--- src/rtl/fop_sweep.sv ---
// fop_sweep: drives every N-bit vector into an fop evaluator, captures its truth table
// and checks it against EXPECT, reporting pass, mismatch count and first failing vector.
module fop_sweep #(
    parameter int N = 4,
    parameter int SETTLE = 1,
    parameter logic [2**N-1:0] EXPECT = 16'h29AF
) (
    input  logic            clk,
    input  logic            rst,
    input  logic            start,
    input  logic            abort,
    output logic [N-1:0]    fop_in,
    input  logic            fop_out,
    output logic            busy,
    output logic            done,
    output logic [2**N-1:0] table_q,
    output logic            pass,
    output logic [N:0]      mism_cnt,
    output logic [N-1:0]    first_fail
);
    localparam int V = 2**N;
    localparam int CW = $clog2(SETTLE + 1);

    typedef enum logic [2:0] {IDLE, DRIVE, SAMPLE, CHECK, DONE} state_t;

    state_t          state;
    logic [N-1:0]    idx;
    logic [CW-1:0]   cnt;
    logic [V-1:0]    diff;
    logic [N:0]      pop;
    logic [N-1:0]    low;

    // descending scan so the lowest mismatching index is the one left in low
    always_comb begin
        diff = table_q ^ EXPECT;
        pop = '0;
        low = '0;
        for (int i = V - 1; i >= 0; i--) begin
            pop = pop + (N+1)'(diff[i]);
            low = diff[i] ? N'(i) : low;
        end
    end

    always_ff @(posedge clk or posedge rst) begin
        if (rst) begin
            state      <= IDLE;
            idx        <= '0;
            cnt        <= '0;
            fop_in     <= '0;
            busy       <= 1'b0;
            done       <= 1'b0;
            table_q    <= '0;
            pass       <= 1'b0;
            mism_cnt   <= '0;
            first_fail <= '0;
        end else begin
            case (state)
                IDLE: begin
                    done <= 1'b0;
                    if (start) begin
                        state      <= DRIVE;
                        idx        <= '0;
                        cnt        <= '0;
                        fop_in     <= '0;
                        busy       <= 1'b1;
                        table_q    <= '0;
                        pass       <= 1'b0;
                        mism_cnt   <= '0;
                        first_fail <= '0;
                    end
                end
                DRIVE: begin
                    if (abort) begin
                        state <= IDLE;
                        busy  <= 1'b0;
                    end else if (cnt == CW'(SETTLE - 1)) begin
                        cnt   <= '0;
                        state <= SAMPLE;
                    end else begin
                        cnt <= cnt + 1'b1;
                    end
                end
                SAMPLE: begin
                    if (abort) begin
                        state <= IDLE;
                        busy  <= 1'b0;
                    end else begin
                        table_q[idx] <= fop_out;
                        if (&idx) begin
                            state <= CHECK;
                        end else begin
                            idx    <= idx + 1'b1;
                            fop_in <= idx + 1'b1;
                            state  <= DRIVE;
                        end
                    end
                end
                CHECK: begin
                    pass       <= (diff == '0);
                    mism_cnt   <= pop;
                    first_fail <= low;
                    done       <= 1'b1;
                    busy       <= 1'b0;
                    state      <= DONE;
                end
                DONE: begin
                    done  <= 1'b0;
                    state <= IDLE;
                end
                default: state <= IDLE;
            endcase
        end
    end
endmodule

--- config.mk ---
export PLATFORM = asap7
export DESIGN_NAME = fop_sweep
export DESIGN_NICKNAME = d
export VERILOG_FILES = /design/src/rtl/fop_sweep.sv
export SDC_FILE = /design/constraint.sdc
export NUM_CORES = 1
export LEC_CHECK = 0
export BUFFER_PORTS_ARGS = -buffer_cell BUFx2_ASAP7_75t_R
export CORE_MARGIN = 1
export CORE_UTILIZATION = 50
export CORNER = BC
export DETAILED_ROUTE_END_ITERATION = 16
export PLACE_DENSITY = 0.79
export SLEW_MARGIN = 10
export SYNTH_ARGS = -nofsm -noshare
export SYNTH_HDL_FRONTEND = slang
export SYNTH_SLANG_ARGS = --single-unit
--- constraint.sdc ---
# times in ps, capacitances in fF
create_clock -name clk -period 568 [get_ports clk]
set_input_delay 28.4 -clock clk [delete_from_list [all_inputs] [get_ports clk]]
set_output_delay 28.4 -clock clk [all_outputs]
set_load 0.5 [all_outputs]
### After elaboration in Yosys (flattened, before gate mapping)

Index checks and enable logic that the tools add are counted.

* register bits: 36
* input port bits: 5
* logic and storage cells: 100

* add/subtract/negate cells: 17
* magnitude comparators: 2
* equality and inequality tests: 10
* multiplexer cells: 44
* bitwise logic cells: 1
* reductions and logical operators: 17

Operator list (number)
* 2-to-1 mux 4 bit: 19
* adder 5 x 1 -> 5 bit: 11
* 2-to-1 mux 16 bit: 2
* case mux 16 bit (2 select lines): 1
* bitwise mux 16 bit: 1
* zero test 16 bit: 1
* case mux 4 bit (2 select lines): 2
* case mux 3 bit (4 select lines): 1
* case mux 5 bit (2 select lines): 1
* 2-to-1 mux 3 bit: 3
* inverter 9 bit: 1
* AND reduction 3 bit: 3
* != test 2 bit (second input constant): 4
* AND reduction 4 bit: 2
* nonzero test 2 bit: 4
* == test 3 x 2 -> 1 bit (second input constant): 2
* 2-to-1 mux 1 bit: 6
* case mux 1 bit (2 select lines): 3
* adder 4 x 1 -> 5 bit: 1
* less-than comparator 4 x 5 -> 1 bit (second input constant): 1
* 2-to-1 mux 5 bit: 1
* adder 3 x 1 -> 4 bit: 1
* adder 4 x 1 -> 4 bit (second input constant): 1
* demux 1 bit (select 4 bit): 1
* other kinds (15): 18

### Logic depth before layout (Yosys ltp)

Gate-level depths: netlist of run 1.

* depth after elaboration: 17
* mapped depth: 11
* gate-level depth less buffers: 11

### Worst setup path after synthesis of run 1

Ideal clock, no wire load.

* path kind: reg-to-reg
* start point: reg table_q[2]
* end point: reg mism_cnt[2]
* arrival: 386.3 ps
* required time: 552.7 ps
* setup slack: 166.4 ps
* stages on the path, launching flop included: 11
* buffers on the path: 0
* clock period less this slack: 401.6 ps
* cells stage by stage: DFFASRHQNx1 -> FAx1 -> FAx1 -> INVx1 -> FAx1 -> FAx1 -> NOR2x1 -> FAx1 -> XNOR2x2 -> XNOR2x2 -> OAI22x1

* cells in the longest elaborated chain, start to end: 5

RTL lines
* start, declared: RTL line 16 `output logic [2**N-1:0] table_q,`
* start signal, assigned by index: RTL line 88 `table_q[idx] <= fop_out;`
* inverter 9 bit (no line)
* adder 5 x 1 -> 5 bit (3 in a row): RTL line 39 `pop = pop + (N+1)'(diff[i]);`
* case mux 5 bit (2 select lines): RTL line 57 `case (state)`
* end signal, assigned: RTL line 100 `mism_cnt <= pop;`
* end, declared: RTL line 18 `output logic [N:0] mism_cnt,`

Every way passes these cells.
A chain may end at the register's enable or synchronous reset.

### Worst setup path in the final report of run 1

Same ends and word-level chain as after synthesis.

==> results.py, run 1 <==
metrics = {
    "placed_design": {
        "dp_hpwl_um": 521,
        "post_dp_cell_area_um2": 39.2,
        "gp_congestion": 0.554,
        "portBuffers": 36,
    },
    "cells_and_area": {
        "antennaDiodeCount": 0,
        "nFillCells": 390,
        "fin_nets": 342,
        "multiInputGateArea_um2": 17.6,
        "drive_gt1_frac": 0.226,
        "synthToLayoutAreaGrowth_pct": 15.3,
        "ff_latch_area_um2": 13.3,
        "final_area_um2": 39.9,
    },
    "yosys": {
        "synthCells": 264,
        "yosys_register_bits": 35,
        "netlist_area_um2": 34.6,
        "yosysUniqueCellTypes": 33,
        "yosysSeqAreaShare": 0.383,
        "yosysWarnings": 1,
        "avgSynthCellArea_um2": 0.131,
    },
    "setup_path": {
        "reg2reg_slack_ps": 134,
        "cp.arrival_ps": 457,
        "crit_path_max_fanout": 6,
        "crit-reg2reg-launch": "table_q[2]$_DFFE_PP0P_",
        "critical_path_required_ps": 591,
        "critical_path_class": "reg -> reg",
        "crit_end": "mism_cnt[2]$_DFFE_PP0P_",
        "r2r_end": "mism_cnt[2]$_DFFE_PP0P_",
        "rr_worst_depth": 10,
        "start_kind": "register",
        "critPathLaunch": "table_q[2]$_DFFE_PP0P_",
        "cp-end-kind": "register",
    },
    "timing": {
        "fin_tns_setup_ps": 0,
        "worst_pin_slew_ps": 220,
        "rsz0062_at_grt": "no",
        "slew_violations": 0,
        "slew_headroom": 0.313,
        "finalSetupViolations": 0,
        "hold_violations": 0,
        "post-route-period-util": 0.764,
        "min_period_ps": 434,
        "max_freq_mhz": 2300,
        "fin_skew_ps": 3.44,
    },
    "power": {
        "switchingPower_uw": 138,
        "power_frac_comb": 0.486,
        "p_leak_uw": 0.0195,
        "ir_worst_vdd_uv": 1490,
        "swShare": 0.457,
        "clockPowerShare": 0.194,
        "p_int_uw": 164,
        "seqPwrFrac": 0.320,
        "p_per_area_mw_per_mm2": 7570,
        "power_uw": 302,
    },
    "route": {
        "drt_iter0_drc": 49,
        "first_pass_iters": 2,
        "wl_m4_um": 65,
        "wl_m2_um": 264,
        "wl_m3_um": 345,
        "via_per_inst": 6.74,
        "drcViolationCount": 0,
        "wl_um": 695,
        "ant_nets": 0,
        "wl_per_cell_um": 1.79,
        "num_vias": 2617,
    },
    "floorplanning": {
        "pin_count": 37,
        "dieArea_um2": 107,
        "row_count": 30,
        "core-area_um2": 66.9,
        "die_y_um": 10.3,
        "initial_utilization": 0.518,
        "dieWidth_um": 10.3,
    },
    "global_route": {
        "gr-total-overflow": 0,
        "grt_pass1_wl_mm": 1.13,
        "grt_pass1_vias": 2383,
        "grt_max_degree": 36,
        "grt_usage": 0.0807,
    },
    "cts": {
        "cts_setup_buffers": 0,
        "postCtsResizedCells": 0,
        "path_clk_slew_ps": 24,
        "numCtsBuffers": 5,
        "clk_latency_ps": 38,
        "cts_root_buffer": "BUFx2",
        "cts_tree": "done",
        "clock-sinks": 35,
        "cts_hold_buf": 0,
        "ctsHtreeMaxLevel": 2,
        "cts_buffer_depth": 2,
    },
    "min_path": {
        "hp-class": "in -> reg",
    },
    "job": {
        "cap_violations": 0,
    },
    "outcome": {
        "status": "finished, final reports clean",
    },
}
-- layer usage --
metal / vias up / global-route usage / share of wire
M1: 965 / - / -
M7: - / 0 / 0
M4: 25 / 0.0183 / 0.094
M6: 0 / 0 / 0
M2: 1438 / 0.191 / 0.38
M3: 189 / 0.157 / 0.50
M5: 0 / 0.0269 / 0.029
-- worst max-delay path, cell delays in order (launching register included) --
cell,delay (ps)
DFFASRHQNx1,66
FAx1,68
FAx1,44
INVx1,17
FAx1,44
FAx1,65
NOR2x1,25
FAx1,26
XNOR2x2,27
XNOR2x2,25
OAI22x1,10
-- cells in the final DEF (no fill, tap or decap), drive strengths merged --
cell type and count:
OA211 2, AO31 1, AND2 9, AO32 2, AO21 19, AND3 7, OR2 5, AND5 7
OAI22 10, DFFASRHQN 35, NAND3 1, AND4 10, BUF 44, AOI211 1, OAI21 5, TIEHI 35
NAND2 8, XOR2 1, XNOR2 3, INV 52, NOR2 17, AO22 1, AOI21 3, OR4 16
OR3 17, AO221 1, FA 10, OA21 6
-- power groups by stage --
stage | Combinational, µW | Sequential (µW) | Clock [µW]
3_5_place_dp | 146 | 98.3 | 0
3_3_place_gp | 144 | 98.0 | 0
2_1_floorplan | 138 | 90.1 | 0
6_report | 147 | 96.6 | 58.6
5_1_grt | 153 | 97.9 | 62.4
4_1_cts | 146 | 96.3 | 59.2
-- state kept, by name, indices dropped and copies added, names as in the netlist --
register    count
table_q        16
mism_cnt        5
first_fail      4
idx             4
state           3
busy            1
done            1
pass            1
-- cell type report --
type | instances | share of cell area
multi-input combinational | 162 | 0.442
tie | 35 | 0.0383
inverter | 52 | 0.0595
clock buffer | 8 | 0.0186
timing repair buffer | 36 | 0.0657
sequential | 35 | 0.332
tap | 60 | 0.0438
-- worst min path at each step --
stage          depth (start not counted)                         to                       from  slack (ps)
6_report                               3       state[1]$_DFFE_PP0P_                      abort           6
5_1_grt                                3       state[1]$_DFFE_PP0P_                      abort           5
4_1_cts                                3       state[1]$_DFFE_PP0P_                      abort           5
3_5_place_dp                           1  first_fail[2]$_DFFE_PP0P_  first_fail[2]$_DFFE_PP0P_          38
3_3_place_gp                           1  first_fail[2]$_DFFE_PP0P_  first_fail[2]$_DFFE_PP0P_          38
2_1_floorplan                          2       state[1]$_DFFE_PP0P_                      abort          33
-- per-stage QoR --
stage	cells	hold slack, ps	setup slack, ps	util
finish	388	6.49	134	0.597
global placement	380	38.1	157	0.586
floorplan	298	33.0	166	-
CTS	388	5.29	135	0.597
detailed placement	380	38.3	140	0.586
global route	388	5.32	120	0.597
-- cell families (layout without fill, tap and decap cells) --
kind of cell / count (synthesis) / in the layout / share of synthesized area
simple gates: 97 / 97 / 0.264
buf+inv: 66 / 96 / 0.106
compound gates: 51 / 51 / 0.168
flops: 35 / 35 / 0.383
fa+ha+maj: 10 / 10 / 0.0589
xor+xnor: 4 / 4 / 0.0185
other cells: 1 / 35 / 0.00126
-- Yosys cell counts --
master | count | area [µm²]
FAx1 | 10 | 2.04
AOI21x1 | 3 | 0.350
NAND2x1 | 8 | 0.700
AO31x2 | 1 | 0.233
OAI22x1 | 10 | 1.46
OR4x1 | 16 | 1.63
OAI21x1 | 5 | 0.583
NAND3x1 | 1 | 0.160
AND4x1 | 10 | 1.02
BUFx4f | 1 | 0.117
XNOR2x2 | 3 | 0.481
TIEHIx1 | 1 | 0.0437
AND5x1 | 7 | 0.816
OR3x1 | 17 | 1.49
DFFASRHQNx1 | 35 | 13.3
OR2x2 | 5 | 0.437
XOR2x2 | 1 | 0.160
INVx4 | 1 | 0.0875
AND3x1 | 7 | 0.612
BUFx6f | 3 | 0.437
NOR2x1 | 17 | 1.49
AO32x1 | 2 | 0.233
AO221x1 | 1 | 0.146
BUFx3 | 2 | 0.175
INVx1 | 49 | 2.14
OA211x2 | 2 | 0.233
AND2x2 | 9 | 0.787
INVx3 | 2 | 0.146
OA21x2 | 6 | 0.612
AO21x1 | 19 | 1.66
AO22x1 | 1 | 0.131
BUFx2 | 8 | 0.583
AOI211x1 | 1 | 0.175
Note: power is estimated with default switching activity, not from simulation.
==> run 2: changes to the inputs <==
--- a/config.mk
+++ b/config.mk
@@ -5,12 +5,13 @@
 export SDC_FILE = /design/constraint.sdc
 export NUM_CORES = 1
 export LEC_CHECK = 0
+export ABC_AREA = 1
 export BUFFER_PORTS_ARGS = -buffer_cell BUFx2_ASAP7_75t_R
 export CORE_MARGIN = 1
 export CORE_UTILIZATION = 50
 export CORNER = BC
 export DETAILED_ROUTE_END_ITERATION = 16
-export PLACE_DENSITY = 0.79
+export PLACE_DENSITY = 0.8
 export SLEW_MARGIN = 10
 export SYNTH_ARGS = -nofsm -noshare
 export SYNTH_HDL_FRONTEND = slang
==> constraint.sdc (replaced) <==
# times in ps, capacitances in fF
create_clock -name clk -period 440 [get_ports clk]
set_input_delay 22 -clock clk [delete_from_list [all_inputs] [get_ports clk]]
set_output_delay 22 -clock clk [all_outputs]
set_load 0.5 [all_outputs]
==> results.py, run 2 <==
metrics = {
    "outcome": {
        "status": "finished, final reports clean",
    },
    "setup_path": {
        "start_kind": "register",
        "slowest_stage": "FAx1",
        "r2r_end": "mism_cnt[3]$_DFFE_PP0P_",
        "reg2reg_slack_ps": 33,
        "crit-reg2reg-launch": "table_q[13]$_DFFE_PP0P_",
        "slowest_delay_ps": 56,
        "critical_path_required_ps": 466,
        "crit_path_max_fanout": 5,
        "cp_common_cell": "FAx1",
        "path_cells": "INVx1 -> FAx1 -> FAx1 -> FAx1 -> FAx1 -> NOR2x1 -> MAJx2 -> MAJx2 -> XOR2x2 -> AO22x1",
        "crit_end": "mism_cnt[3]$_DFFE_PP0P_",
        "cp-end-kind": "register",
        "rr_worst_depth": 10,
        "cp.arrival_ps": 433,
        "critical_path_class": "reg -> reg",
        "critPathLaunch": "table_q[13]$_DFFE_PP0P_",
    },
    "cts": {
        "cts_root_buffer": "BUFx2",
        "clk_latency_ps": 39,
        "cts_tree": "done",
        "ctsHtreeMaxLevel": 2,
        "postCtsResizedCells": 0,
        "path_clk_slew_ps": 24,
        "cts_hold_buf": 1,
        "cts_setup_buffers": 0,
        "clock-sinks": 35,
        "cts_buffer_depth": 2,
        "numCtsBuffers": 5,
    },
    "yosys": {
        "yosysWarnings": 1,
        "synth_common_cells": "INVx1, DFFASRHQNx1, NAND2x1",
        "synth_most_common_cell": "INVx1",
        "netlist_area_um2": 32.3,
        "yosysSeqAreaShare": 0.410,
        "async_flop_share": 1.00,
        "synthCells": 237,
        "yosysUniqueCellTypes": 33,
        "yosysTopAreaCellShare": 0.410,
        "yosys_register_bits": 35,
        "synth_area_leaders": "DFFASRHQNx1, INVx1, AO32x1",
        "avgSynthCellArea_um2": 0.136,
        "ys.flop_type": "DFFASRHQNx1",
        "yosysTopAreaCell": "DFFASRHQNx1",
    },
    "cells_and_area": {
        "synthToLayoutAreaGrowth_pct": 19.6,
        "antennaDiodeCount": 0,
        "instances_no_fill": 371,
        "final_common_cell": "INVx1",
        "fin_util": 0.618,
        "top_register": "table_q",
        "drive_gt1_frac": 0.281,
        "top_regs": "table_q: 16 flops, mism_cnt: 5 flops",
        "mostFrequentLayoutCells": "INVx1, BUFx2, DFFASRHQNx1, TIEHIx1, NAND2x1",
        "largest_reg_flops": 16,
        "fin_nets": 327,
    },
    "timing": {
        "post-route-period-util": 0.925,
        "min_period_ps": 407,
        "hold_violations": 0,
        "slew_violations": 0,
        "finalSetupViolations": 0,
        "worst_pin_slew_ps": 219,
        "max_freq_mhz": 2460,
        "rsz0062_at_grt": "no",
        "slew_headroom": 0.315,
        "fin_tns_setup_ps": 0,
        "fin_skew_ps": 3.07,
    },
    "global_route": {
        "grt_max_degree": 36,
        "grt_pass1_wl_mm": 1.05,
        "grt_usage": 0.0834,
        "gr-total-overflow": 0,
        "grt_pass1_vias": 2193,
    },
    "route": {
        "wl_m4_um": 78,
        "num_vias": 2349,
        "wl_m2_um": 211,
        "wl_m3_um": 334,
        "drt_iter0_drc": 91,
        "wl_um": 647,
        "drcViolationCount": 0,
        "via_per_inst": 6.33,
        "ant_nets": 0,
        "wl_per_cell_um": 1.74,
        "first_pass_iters": 4,
    },
    "placed_design": {
        "portBuffers": 36,
        "gp_congestion": 0.565,
        "dp_hpwl_um": 514,
        "dp_cells": 362,
    },
    "floorplanning": {
        "core-area_um2": 62.6,
        "row_count": 29,
        "initial_utilization": 0.517,
        "pin_count": 37,
        "dieWidth_um": 10.0,
        "dieArea_um2": 101,
        "die_y_um": 10.0,
    },
    "min_path": {
        "hp-class": "in -> reg",
        "worst_hold_startpoint": "fop_out",
    },
    "power": {
        "p_leak_uw": 0.0201,
        "ir_worst_vdd_uv": 2950,
        "p_per_area_mw_per_mm2": 9750,
    },
    "job": {
        "cap_violations": 0,
    },
}
## run 2: cell count changes after synthesis, moves of 6 or more
cell	change
OAI22x1	-8
NAND2x1	+13
AO32x1	+16
AND4x1	-9
OR3x1	-17
OR4x1	-14
BUFx2	-6
## run 2: cell type report
cell class | count | area (µm²)
tie cells | 35 | 1.53
multi-input cells | 144 | 16.3
flip-flops and latches | 35 | 13.3
well taps | 58 | 1.69
clock buffers | 8 | 0.744
repair buffers | 37 | 2.70
inverters | 54 | 2.48
fillers | 337 | 23.9
## run 2: per-stage QoR
stage                     hold slack, ps  area [µm²]  total power [µW]  setup slack [ps]
after global placement              37.6        37.8               302              52.1
after detailed placement            38.6        37.8               302              36.4
final                               8.91        38.7               377              32.9
after CTS                           8.13        38.7               377              31.7
after floorplan                     30.2        33.8               281              64.6
after global routing                6.77        38.7               391              24.7
## run 2: where the power goes
| group | leakage [µW] | switching (µW) | internal (µW) | total (µW) |
|---|---|---|---|---|
| Sequential | 0.00354 | 15.8 | 95.2 | 111 |
| Clock | 0.000533 | 40.1 | 36.3 | 76.4 |
| Combinational | 0.0160 | 112 | 78.0 | 190 |
## run 2: worst min path at each step
stage / endpoint / slack (ps) / cells after the start
CTS: table_q[7]$_DFFE_PP0P_ / 8 / 3
detailed placement: busy$_DFFE_PP0P_ / 39 / 1
floorplan: state[1]$_DFFE_PP0P_ / 30 / 2
global placement: mism_cnt[1]$_DFFE_PP0P_ / 38 / 1
finish: table_q[7]$_DFFE_PP0P_ / 9 / 3
global route: table_q[7]$_DFFE_PP0P_ / 7 / 3
## run 2: cell families after synthesis
family                     Yosys count  share of synthesized area
and+or+nand+nor                     69                      0.210
adders and majority gates           12                     0.0712
DFF                                 35                      0.410
buffers and inverters               57                     0.0857
AOI/OAI and AO/OA                   57                      0.192
other                                1                    0.00135
xor gates and xnor gates             6                     0.0298
## run 2: critical path: cells and delay by family (launching register included)
| kind | cells | cell delay, ps |
|---|---|---|
| AO/OA/AOI/OAI | 1 | 15 |
| XOR/XNOR | 1 | 23 |
| adder cells (fa/ha/maj) | 6 | 257 |
| buffers and inverters | 1 | 24 |
| flip-flops | 1 | 51 |
| AND/OR/NAND/NOR | 1 | 22 |
## run 2: routing by layer
| metal | share of wire | GRT usage | vias to the layer above |
|---|---|---|---|
| M1 | - | - | 868 |
| M2 | 0.33 | 0.176 | 1295 |
| M3 | 0.52 | 0.174 | 157 |
| M4 | 0.12 | 0.0265 | 29 |
| M5 | 0.036 | 0.0285 | 0 |
| M6 | 0 | 0 | 0 |
| M7 | 0 | 0 | - |
==> run 3: changes to the inputs <==
--- a/config.mk
+++ b/config.mk
@@ -7,11 +7,13 @@
 export LEC_CHECK = 0
 export ABC_AREA = 1
 export BUFFER_PORTS_ARGS = -buffer_cell BUFx2_ASAP7_75t_R
+export CORE_ASPECT_RATIO = 1.5
 export CORE_MARGIN = 1
-export CORE_UTILIZATION = 50
+export CORE_UTILIZATION = 58
 export CORNER = BC
 export DETAILED_ROUTE_END_ITERATION = 16
-export PLACE_DENSITY = 0.8
+export PLACE_DENSITY = 0.89
+export SETUP_SLACK_MARGIN = 10.0
 export SLEW_MARGIN = 10
 export SYNTH_ARGS = -nofsm -noshare
 export SYNTH_HDL_FRONTEND = slang
==> results.py, run 3 (synthesized netlist as in run 2, its figures left out) <==
metrics = {
    "cts": {
        "cts_setup_buffers": 0,
        "cts_buffer_depth": 2,
        "cts_root_buffer": "BUFx2",
        "ctsHtreeMaxLevel": 2,
        "cts_tree": "done",
        "clock-sinks": 35,
        "clk_latency_ps": 38,
        "numCtsBuffers": 5,
        "path_clk_slew_ps": 24,
    },
    "setup_path": {
        "start_kind": "register",
        "critical_path_class": "reg -> reg",
        "crit-reg2reg-launch": "table_q[13]$_DFFE_PP0P_",
        "reg2reg_slack_ps": 34,
        "critical_path_required_ps": 465,
        "cp.arrival_ps": 431,
        "critPathLaunch": "table_q[13]$_DFFE_PP0P_",
        "rr_worst_depth": 10,
        "crit_path_max_fanout": 5,
        "crit_end": "mism_cnt[3]$_DFFE_PP0P_",
        "r2r_end": "mism_cnt[3]$_DFFE_PP0P_",
        "cp-end-kind": "register",
    },
    "cells_and_area": {
        "synthToLayoutAreaGrowth_pct": 20.3,
        "top_regs": "table_q: 16 flops, mism_cnt: 5 flops",
        "final_common_cell": "INVx1",
        "fin_util": 0.722,
        "fin_nets": 327,
        "instances_no_fill": 379,
        "antennaDiodeCount": 0,
        "drive_gt1_frac": 0.281,
        "largest_reg_flops": 16,
        "top_register": "table_q",
        "mostFrequentLayoutCells": "INVx1, BUFx2, DFFASRHQNx1, TIEHIx1, NAND2x1",
    },
    "timing": {
        "rsz0062_at_grt": "no",
        "finalSetupViolations": 0,
        "max_freq_mhz": 2460,
        "worst_pin_slew_ps": 223,
        "slew_headroom": 0.303,
        "post-route-period-util": 0.922,
        "fin_tns_setup_ps": 0,
        "slew_violations": 0,
        "hold_violations": 0,
        "fin_skew_ps": 3.44,
        "min_period_ps": 406,
        "hold_slack_ps": 8.18,
    },
    "route": {
        "ant_nets": 0,
        "wl_m2_um": 183,
        "drcViolationCount": 0,
        "first_pass_iters": 3,
        "wl_m3_um": 364,
        "wl_per_cell_um": 1.68,
        "drt_iter0_drc": 58,
        "wl_m4_um": 62,
        "num_vias": 2357,
        "via_per_inst": 6.22,
        "wl_um": 638,
    },
    "floorplanning": {
        "row_count": 33,
        "pin_count": 37,
        "core-area_um2": 53.9,
        "dieWidth_um": 8.10,
        "initial_utilization": 0.600,
        "dieArea_um2": 90.2,
        "die_y_um": 11.1,
    },
    "global_route": {
        "grt_pass1_vias": 2275,
        "grt_max_degree": 36,
        "gr-total-overflow": 0,
        "grt_usage": 0.0929,
        "grt_pass1_wl_mm": 1.05,
    },
    "placed_design": {
        "dp_cells": 370,
        "portBuffers": 36,
        "gp_congestion": 0.542,
        "dp_hpwl_um": 519,
    },
    "power": {
        "ir_worst_vdd_uv": 2590,
        "p_leak_uw": 0.0201,
        "p_per_area_mw_per_mm2": 9740,
        "power_uw": 379,
    },
    "job": {
        "cap_violations": 0,
    },
    "min_path": {
        "hp-class": "in -> reg",
    },
    "outcome": {
        "status": "finished, final reports clean",
    },
}
[run 3: cell counts in the layout (fill, tap and decap cells not counted)]
No cell type changed its count.
[run 3: report_power, final]
group          switching, µW  internal [µW]
Sequential              16.3           95.2
Combinational            113           78.0
Clock                   40.0           36.4
Total                    169            210
[run 3: worst min-delay path by stage]
stage	start	endpoint	slack, ps	cells after the start
2_1_floorplan	abort	state[1]$_DFFE_PP0P_	30	2
3_3_place_gp	mism_cnt[1]$_DFFE_PP0P_	mism_cnt[1]$_DFFE_PP0P_	38	1
3_5_place_dp	mism_cnt[1]$_DFFE_PP0P_	mism_cnt[1]$_DFFE_PP0P_	38	1
4_1_cts	fop_out	table_q[7]$_DFFE_PP0P_	8	3
5_1_grt	fop_out	table_q[7]$_DFFE_PP0P_	7	3
6_report	fop_out	table_q[7]$_DFFE_PP0P_	8	3
[run 3: layer usage]
metal  up-vias  part of all wire  track usage
M7           -                 0            0
M6           0                 0            0
M5           0             0.044       0.0357
M4          30             0.097       0.0246
M3         159              0.57        0.220
M2        1300              0.29        0.169
M1         868                 -            -
[run 3: metrics by stage]
stage	worst slack, ps	area, µm²
floorplan	64.6	33.8
global placement	52.8	38.1
detailed placement	42.7	38.1
CTS	38.9	38.9
global route	28.5	38.9
finish	34.2	38.9
[run 3: timing repair]
| item | 4_1_cts | 5_1_grt |
|---|---|---|
| endpoints found under the hold margin | 1 | 0 |
| resized for setup | 0 | 0 |
| hold buffers | 1 | 0 |
[run 3: area by class of cell]
cell class,instances,area [µm²]
multi-input combinational,144,16.3
fill,301,15.0
sequential,35,13.3
timing repair buffer,37,2.70
inverter,54,2.48
tap,66,1.92
tie,35,1.53
clock buffer,8,0.744
[run 3: critical path, stage by stage, from the launching register on]
cell	delay [ps]
DFFASRHQNx1	51
INVx1	23
FAx1	50
FAx1	53
FAx1	54
FAx1	56
NOR2x1	22
MAJx2	25
MAJx2	20
XOR2x2	23
AO22x1	15
